`src/rtl/data_unpack_pkg.sv`:
```
// Shared definitions for the byte-to-lane unpacker and its transmit-side counterpart.
package data_unpack_pkg;

  typedef enum logic {
    COLLECT = 1'b0,
    DROP    = 1'b1
  } state_t;

  // Bytes per output word; also used by the transmit-side concat block.
  function automatic int unsigned calc_nb(input int unsigned bw,
                                          input int unsigned n_prl,
                                          input int unsigned bw_in);
    return (bw * n_prl) / bw_in;
  endfunction

endpackage

```
`src/rtl/data_unpack_byte_shift_acc.sv`:
```
// Shift accumulator: holds the first NB-1 bytes of a word, the completing byte is
// merged combinationally so the word can be registered on the byte that closes it.
module data_unpack_byte_shift_acc #(
  parameter int unsigned BW_IN = 8,
  parameter int unsigned NB    = 9
) (
  input  logic                  clk,
  input  logic                  srest_i,
  input  logic                  clr_i,
  input  logic                  load_i,
  input  logic [BW_IN-1:0]      din_i,
  output logic [BW_IN*NB-1:0]   word_c_o
);

  localparam int unsigned W  = BW_IN * NB;
  localparam int unsigned AW = W - BW_IN;

  logic [AW-1:0] acc_q;
  logic [AW-1:0] acc_d;

  // New bytes enter at the top so the oldest byte ends up in the low slot.
  assign acc_d    = AW'({din_i, acc_q} >> BW_IN);
  assign word_c_o = {din_i, acc_q};

  always_ff @(posedge clk) begin
    if (srest_i || clr_i) begin
      acc_q <= '0;
    end else if (load_i) begin
      acc_q <= acc_d;
    end
  end

endmodule

```
`src/rtl/data_unpack.sv`:
```
// Reassembles a byte stream into N_PRL lanes of BW bits, with frame-length checking
// and a single-entry output register with backpressure.
module data_unpack
  import data_unpack_pkg::*;
#(
  parameter int unsigned BW    = 18,
  parameter int unsigned N_PRL = 4,
  parameter int unsigned BW_IN = 8
) (
  input  logic                        clk,
  input  logic                        srest,
  input  logic [BW_IN-1:0]            s_data,
  input  logic                        s_valid,
  output logic                        s_ready,
  input  logic                        s_last,
  output logic [N_PRL-1:0][BW-1:0]    m_x,
  output logic                        m_valid,
  input  logic                        m_ready,
  output logic                        m_last,
  output logic                        frame_err
);

  localparam int unsigned W  = BW * N_PRL;
  localparam int unsigned NB = calc_nb(BW, N_PRL, BW_IN);
  localparam int unsigned CW = (NB > 1) ? $clog2(NB) : 1;
  localparam logic [CW-1:0] CNT_LAST = CW'(NB - 1);

  if (((W % BW_IN) != 0) || (NB < 2)) begin : g_bad_cfg
    $error("data_unpack: BW*N_PRL must be a multiple of BW_IN spanning at least two bytes");
  end

  state_t                     state_q, state_d;
  logic [CW-1:0]              cnt_q, cnt_d;
  logic [N_PRL-1:0][BW-1:0]   mx_q, mx_d;
  logic                       mvalid_q, mvalid_d;
  logic                       mlast_q, mlast_d;
  logic                       ferr_q, ferr_d;
  logic                       acc_load, acc_clr;
  logic                       accept;
  logic [W-1:0]               word_c;

  data_unpack_byte_shift_acc #(
    .BW_IN (BW_IN),
    .NB    (NB)
  ) u_acc (
    .clk      (clk),
    .srest_i  (srest),
    .clr_i    (acc_clr),
    .load_i   (acc_load),
    .din_i    (s_data),
    .word_c_o (word_c)
  );

  // Only the completing byte can stall, and only when the held word is not leaving.
  assign s_ready = !srest &&
                   !((state_q == COLLECT) && (cnt_q == CNT_LAST) && mvalid_q && !m_ready);
  assign accept  = s_valid && s_ready;

  always_comb begin
    state_d  = state_q;
    cnt_d    = cnt_q;
    mx_d     = mx_q;
    mvalid_d = mvalid_q && !m_ready;
    mlast_d  = mlast_q;
    ferr_d   = 1'b0;
    acc_load = 1'b0;
    acc_clr  = 1'b0;
    unique case (state_q)
      COLLECT: begin
        if (accept) begin
          if (cnt_q == CNT_LAST) begin
            mx_d     = word_c;
            mvalid_d = 1'b1;
            mlast_d  = s_last;
            cnt_d    = '0;
          end else if (s_last) begin
            ferr_d  = 1'b1;
            cnt_d   = '0;
            acc_clr = 1'b1;
          end else begin
            cnt_d    = cnt_q + CW'(1);
            acc_load = 1'b1;
          end
        end
      end
      DROP: begin
        if (accept && s_last) begin
          state_d = COLLECT;
          cnt_d   = '0;
          acc_clr = 1'b1;
        end
      end
    endcase
  end

  always_ff @(posedge clk) begin
    if (srest) begin
      state_q  <= COLLECT;
      cnt_q    <= '0;
      mx_q     <= '0;
      mvalid_q <= 1'b0;
      mlast_q  <= 1'b0;
      ferr_q   <= 1'b0;
    end else begin
      state_q  <= state_d;
      cnt_q    <= cnt_d;
      mx_q     <= mx_d;
      mvalid_q <= mvalid_d;
      mlast_q  <= mlast_d;
      ferr_q   <= ferr_d;
    end
  end

  assign m_x       = mx_q;
  assign m_valid   = mvalid_q;
  assign m_last    = mlast_q;
  assign frame_err = ferr_q;

endmodule

```
`config.mk`:
```
export PLATFORM = ihp-sg13g2
export DESIGN_NAME = data_unpack
export DESIGN_NICKNAME = d
export VERILOG_FILES = /design/src/rtl/data_unpack_pkg.sv /design/src/rtl/data_unpack_byte_shift_acc.sv /design/src/rtl/data_unpack.sv
export SDC_FILE = /design/constraint.sdc
export NUM_CORES = 1
export LEC_CHECK = 0
export ABC_CLOCK_PERIOD_IN_PS = 3400
export BUFFER_PORTS_ARGS = -buffer_cell sg13g2_buf_2
export CAP_MARGIN = 20
export CORE_MARGIN = 35
export CORE_UTILIZATION = 54
export CTS_BUF_LIST = sg13g2_buf_16
export CTS_CLUSTER_DIAMETER = 120
export DETAILED_ROUTE_END_ITERATION = 10
export PLACE_DENSITY = 0.87
export SLEW_MARGIN = 10
export SYNTH_ARGS = -nofsm -noshare
export SYNTH_HDL_FRONTEND = slang
export SYNTH_SLANG_ARGS = --single-unit
```
`constraint.sdc`:
```
create_clock -name clk -period 3.4 [get_ports clk]
set_input_delay 0.68 -clock clk [delete_from_list [all_inputs] [get_ports clk]]
set_output_delay 0.68 -clock clk [all_outputs]
set_load 0.01 [all_outputs]
```
Word-level counts from Yosys, hierarchy flattened
Cells that the tools add are included.
- bitwise gates (word level): 1
- mux-type cells: 18
- equality and inequality tests: 3
- add/sub/neg operators: 1
- reduce and logical (&&, ||, !) cells: 15
- operators with widths (cell ; count):
    $mux W4 ; 4
    $mux W1 ; 12
    $pmux W4 S2 ; 1
    $logic_and A1 B1 Y1 ; 7
    $add A4 B1 Y4 const B ; 1
    $eq A4 B4 Y1 const B ; 1
    $reduce_or A2 Y1 ; 2
    $logic_not A1 Y1 ; 3
    $reduce_and A3 Y1 ; 1
    $ne A2 B1 Y1 const B ; 1
    $ne A2 B2 Y1 const B ; 1
    $pmux W1 S2 ; 1
    $reduce_and A2 Y1 ; 1
    $logic_or A1 B1 Y1 ; 1
    $not A1 Y1 ; 1
- input bits: 13
- logic and storage cells: 48
- output and inout port bits: 76
- bits in registers: 144

Longest topological paths before layout
Gate-level depths: netlist of run 1.
- depth in word-level cells: 11
- mapped depth: 9
- mapped depth without buffers: 4

Hierarchy
From an unflattened synthesis of run 1, not the netlist that was laid out.
- cells, all modules: 613
- area total of the unflattened synthesis: 12548.3 sq um
- modules (own cells, without submodules) (module ; instances ; sequential area each (sq um) ; area an instance (sq um) ; cells each):
    data_unpack ; 1 ; 3919.1 ; 7063.4 ; 326
    data_unpack_byte_shift_acc ; 1 ; 3135.3 ; 5484.9 ; 287

Least setup slack after synthesis of run 1
OpenSTA, ideal clock, no wires.
- path kind: in2out
- from: input srest
- to: output s_ready
- arrival time: 1.134 ns
- slack: 1.586 ns
- cell stages on the path: 4
- buffers on the path: 3
- path through: buf_8 buf_1 buf_1 nor2_1
- cells in the longest elaborated chain, start to end: 2
- RTL lines (what ; RTL line ; source):
    start: declaration ; data_unpack.sv:11 ; input logic srest,
    $logic_not A1 Y1 ; data_unpack.sv:55 ; assign s_ready = !srest &&
    $logic_and A1 B1 Y1 ; data_unpack.sv:55 ;
    end: declaration ; data_unpack.sv:14 ; output logic s_ready,
Every way passes these cells.

Worst setup path in the final report of run 1
- from: input srest
- to: register mx_q (netlist bit m_x[60])
- cells in the longest elaborated chain, start to end: 4
- RTL lines (what ; RTL line ; source):
    $logic_not A1 Y1 ; data_unpack.sv:55 ;
    $logic_and A1 B1 Y1 ; data_unpack.sv:55 ;
    $logic_and A1 B1 Y1 ; data_unpack.sv:57 ; assign accept = s_valid && s_ready;
    $reduce_and A3 Y1 (no line) ; n/a ;
    end signal: assignment ; data_unpack.sv:107 ; mx_q <= mx_d;
    end: declaration ; data_unpack.sv:34 ; logic [N_PRL-1:0][BW-1:0] mx_q, mx_d;
Parallel ways exist; a longest one is shown, timed or not.
A chain may end at the register's enable or synchronous reset.

==> flow_summary.yaml, run 1 <==
run_status:
  outcome: "finished with violations"
  failed_checks: "fanout limit"
clocking:
  root_buffer: "buf_16"
  htree_levels: 5
  cts_inserted_buffers: 49
  clk_pin_slew_worst_paths_ns: 0.02
  clock_path_buffers: 3
  cts_tree: "done"
  cts-resized-gates: 0
  cts.sinks: 144
  cts_hold_buf: 0
  clk_latency_ns: 0.29
  postCtsSetupBuffers: 0
global_route:
  grt_antenna_before_repair: 0
  grt_remaining_overflow: 0
  grt_pass1_vias: 5138
  grt_max_degree: 17
  grt_pass1_wl_um: 37600
  grt_usage_pct: 6.71
placement:
  gp_congestion: 0.517
  hpwlAfterDp_um: 18600
  io_buffer_count: 88
timing:
  drv_fanout: 1
  setup_viol: 0
  finClkSkew_ns: 0.00598
  rsz0062_at_grt: "no"
  relSlewSlack_pct: 85.2
  layout_min_cycle_time_ns: 1.98
  min_period_over_period_pct: 58.3
  hold_slack_ns: 0.304
  worst_pin_slew_ns: 0.371
  slew_viol_final: 0
  hold_viol_final: 0
  fmaxAchievable_mhz: 505
  tns_ns: 0
route:
  drc: 0
  wl_per_cell_um: 27.2
  drtAntennaViolNets: 0
  viasPerCell: 5.55
  firstDrtPassIters: 4
  vias: 5088
  routed_wl_um: 25000
  drtIter0Drc: 247
logic_synthesis:
  synth_cells: 605
  synth_common_cells: "144 x dfrbpq_1, 77 x o21ai_1, 75 x nand3_1"
  synth.top_cell.area_share_pct: 55.8
  yosysTopAreaCell: "dfrbpq_1"
  synth_area_per_cell_um2: 20.9
  ys_types: 29
  synth_seq_cells: 144
  ys_seq_area_share_pct: 55.8
  synth-warning-count: 1
  synth.area.top_cells: "dfrbpq_1 56%, mux2_1 9.2%, a21oi_2 6.9%"
  synth_area_um2: 12600
  yosys.cell_count.top_type: "dfrbpq_1"
  synth_flop_cell: "dfrbpq_1"
floorplanning:
  die_h_um: 223
  dieArea_um2: 49700
  start_util_pct: 56.2
  io_pins: 89
  tapCellCount: 0
  core_area_um2: 22500
  rows: 39
  die_x_um: 223
critical_path:
  crit_path_end_kind: "register"
  cpMostUsedCell: "buf_1"
  slowest_stage: "buf_1"
  worstPathCellList: "buf_2, buf_1, buf_1, buf_1, buf_1, buf_1, buf_1, buf_1, nor2b_1, mux2_1"
  crit_required_ns: 3.56
  crit_arrival_ns: 2.14
  crit_path_max_fanout: 8
  path_class: "in -> reg"
  cp-start-kind: "input port"
  critical-path-max-stage-delay_ns: 0.19
pwr:
  p_sw_share_pct: 15.3
  power.internal_mw: 4.42
  power.switching_mw: 0.795
  ir_drop_v: 0.00375
  seqPwrFrac_pct: 44.2
  leakagePower_nw: 525
  power_density_nw_per_um2: 320
  clkPwrFrac_pct: 54.2
  pwr-share-comb_pct: 1.6
flow_run:
  cap_violations: 0
finish:
  num_antenna_cells: 0
  fillCellCount: 929
  drive_gt1_share_pct: 22.0
  nNetsFinal: 916
  fin_util_pct: 72.5
  area_growth_pct: 28.9
worst_hold_path:
  hold_class: "reg -> reg"
## cell usage in the layout (no fill, tap or decap), drive strengths merged, types with 2 or more instances in the layout
master  Yosys  layout
buf        61     214
nor2b      66      66
dfrbpq    144     144
nor2        8       8
o21ai      77      77
nand2b      5       5
a21oi      76      76
nor4        4       4
nand2       7       7
mux2       64      64
or2         2       2
tiehi       1     144
and3        2       2
nor3        5       5
nand3      75      75
inv         5      21
## cells by family (layout without fill, tap and decap cells)
family	Yosys count	in the layout	synth area share, %
and+or+nand+nor	175	175	12.7
AOI/OAI and AO/OA	155	155	13.8
DFF	144	144	55.8
buffers and inverters	66	235	8.49
muxes	64	64	9.18
other	1	144	0.0574
## routing by layer
layer   vias up  wire length [um]  global-route usage [%]
Metal5        -                24                       0
Metal4        4               831                       0
Metal3      131             10300                    9.81
Metal1     2700                 -                       -
Metal2     2253             13800                    17.9
## metrics by stage
| step | setup slack (ns) | cells | power, mW | instance area [um^2] |
|---|---|---|---|---|
| 6_report | 1.42 | 917 | 5.21 | 16300 |
| 5_1_grt | 1.29 | 917 | 5.31 | 16300 |
| 4_1_cts | 1.43 | 917 | 5.22 | 16300 |
| 3_5_place_dp | 1.16 | 852 | 2.40 | 14000 |
| 3_3_place_gp | 1.18 | 852 | 2.40 | 14000 |
| 2_1_floorplan | 1.59 | 748 | 2.40 | 13700 |
## worst max-delay path: cells and delay by family
kind	cells	cell delay [ns]
buffers and inverters	8	1.27
muxes	1	0.13
and+or+nand+nor	1	0.07
## area by class of cell
type / count / area, um^2 / area share, %
inverter: 5 / 27.2 / 0.167
clock inverter: 16 / 87.1 / 0.534
multi-input combinational: 394 / 4510 / 27.7
sequential: 144 / 7050 / 43.3
tie: 144 / 1050 / 6.41
clock buffer: 49 / 2220 / 13.6
timing repair buffer: 165 / 1360 / 8.32
## path summary, 6_finish.rpt
check	from	cells past startpoint	to	slack, ns
max	srest	10	m_x[60]	1.42
min	m_x[8]	2	m_x[8]	0.30
max reg2reg	cnt_q[0]	8	u_acc.acc_q[52]	1.57
min reg2reg	m_x[8]	2	m_x[8]	0.30
## flip-flops by register name (all words and copies together), names as in the netlist
name         count
m_x             72
u_acc.acc_q     64
cnt_q            4
frame_err        1
m_last           1
m_valid          1
state_q          1
## power groups by stage
| stage | combinational (mW) | sequential [mW] | clock (mW) |
|---|---|---|---|
| finish | 0.0817 | 2.30 | 2.83 |
| global placement | 0.0753 | 2.32 | 0 |
| floorplan | 0.0781 | 2.32 | 0 |
| detailed placement | 0.0766 | 2.32 | 0 |
| CTS | 0.0780 | 2.30 | 2.84 |
| global route | 0.0917 | 2.30 | 2.92 |
Note: power is estimated with default switching activity, not from simulation.
==> run 2: changes to the inputs <==
--- a/config.mk
+++ b/config.mk
@@ -5,7 +5,7 @@
 export SDC_FILE = /design/constraint.sdc
 export NUM_CORES = 1
 export LEC_CHECK = 0
-export ABC_CLOCK_PERIOD_IN_PS = 3400
+export ABC_CLOCK_PERIOD_IN_PS = 1900
 export BUFFER_PORTS_ARGS = -buffer_cell sg13g2_buf_2
 export CAP_MARGIN = 20
 export CORE_MARGIN = 35
==> constraint.sdc (replaced) <==
create_clock -name clk -period 1.9 [get_ports clk]
set_input_delay 0.38 -clock clk [delete_from_list [all_inputs] [get_ports clk]]
set_output_delay 0.38 -clock clk [all_outputs]
set_load 0.01 [all_outputs]
==> flow_summary.yaml, run 2 (synthesis results as in run 1) <==
clocking:
  cts_tree: "done"
  postCtsSetupBuffers: 0
  cts.sinks: 144
  clk_latency_ns: 0.29
  htree_levels: 5
  clk_pin_slew_worst_paths_ns: 0.02
  cts_inserted_buffers: 49
  clock_path_buffers: 3
  root_buffer: "buf_16"
  cts-resized-gates: 0
  cts_hold_buf: 0
floorplanning:
  io_pins: 89
  tapCellCount: 0
  die_x_um: 223
  start_util_pct: 56.2
  dieArea_um2: 49700
  die_h_um: 223
  core_area_um2: 22500
  rows: 39
global_route:
  grt_pass1_wl_um: 37700
  grt_usage_pct: 6.71
  grt_pass1_vias: 5318
  grt_max_degree: 17
  grt_antenna_before_repair: 0
  grt_remaining_overflow: 0
flow_run:
  cap_violations: 0
pwr:
  ir_drop_v: 0.00580
  power_density_nw_per_um2: 568
  leakagePower_nw: 524
route:
  drc: 0
  routed_wl_um: 24800
  vias: 5133
  drtIter0Drc: 229
  drtAntennaViolNets: 0
  wl_per_cell_um: 26.8
  viasPerCell: 5.54
  wl_metal2_um: 13600
  dr_wl_metal4_um: 559
  routed-wl-metal3_um: 10600
  routed.top_layer: "Metal4"
  firstDrtPassIters: 4
timing:
  min_period_over_period_pct: 79.5
  finClkSkew_ns: 0.0124
  rsz0062_at_grt: "no"
  setup_slack_ns: 0.390
  slew_viol_final: 0
  tns_ns: 0
  drv_fanout: 1
  fmaxAchievable_mhz: 662
  relSlewSlack_pct: 86.5
  hold_viol_final: 0
  layout_min_cycle_time_ns: 1.51
  worst_pin_slew_ns: 0.340
  hold_slack_ns: 0.287
  setup_viol: 0
run_status:
  outcome: "finished with violations"
  failed_checks: "fanout limit"
placement:
  gp_congestion: 0.522
  io_buffer_count: 88
  hpwlAfterDp_um: 18600
  dp_slack_ns: 0.274
  dpl_cell_area_um2: 14100
critical_path:
  path_class: "reg -> out"
  cp-start-kind: "register"
  crit_arrival_ns: 1.13
  worstPathCellList: "or2_1, nor4_2, nor2_1, buf_2"
  crit_path_end_kind: "output pin"
  slowest_stage: "nor4_2"
  crit_path_max_fanout: 7
  crit_required_ns: 1.52
  critical-path-max-stage-delay_ns: 0.26
finish:
  largest_reg_flops: 72
  drive_gt1_share_pct: 23.0
  stdcell_area_um2: 16400
  area_growth_pct: 30.0
  nNetsFinal: 925
  mostFrequentLayoutCells: "144 x dfrbpq_1, 144 x tiehi, 94 x buf_2, 77 x o21ai_1"
  num_antenna_cells: 0
worst_hold_path:
  hold_class: "in -> reg"
==> run 2: cell types whose count changed in the layout (fill, tap and decap cells not counted), sizes merged <==
cell and change:
buf +9
==> run 2: area by class of cell <==
cell class                 instances  area, um^2
sequential                       144        7050
tie                              144        1050
clock inverter                    16        87.1
fill                             899        6070
inverter                           5        27.2
clock buffer                      49        2220
timing repair buffer             174        1490
multi-input combinational        394        4510
==> run 2: worst paths after layout <==
check             cells past startpoint         endpoint  slack (ns)       from
setup / recovery                      4          s_ready        0.39   cnt_q[2]
hold / removal                        3  u_acc.acc_q[62]        0.29  s_data[6]
setup reg to reg                      6  u_acc.acc_q[10]        0.46   cnt_q[2]
hold reg to reg                       2           m_x[3]        0.31     m_x[3]
==> run 2: per-layer routing <==
| layer | track usage (%) | vias to the layer above |
|---|---|---|
| Metal1 | - | 2716 |
| Metal2 | 17.1 | 2303 |
| Metal3 | 10.5 | 114 |
| Metal4 | 0 | 0 |
| Metal5 | 0 | - |
==> run 2: stage by stage <==
| step | instances | total power, mW | utilization (%) |
|---|---|---|---|
| global placement | 861 | 4.29 | 62.8 |
| global route | 926 | 9.52 | 73.0 |
| finish | 926 | 9.33 | 73.0 |
| floorplan | 748 | 4.29 | - |
| CTS | 926 | 9.35 | 73.0 |
| detailed placement | 861 | 4.29 | 62.8 |
==> run 2: worst max-delay path: cells and delay by family, from the launching register on <==
family	cells	cell delay, ns
AND/OR/NAND/NOR	3	0.51
buffers and inverters	1	0.10
flip-flops	1	0.22
==> run 2: power by group <==
part	internal (mW)	total (mW)	switching, mW
Combinational	0.0312	0.149	0.118
Clock	3.75	5.06	1.30
Sequential	4.12	4.12	0.00333
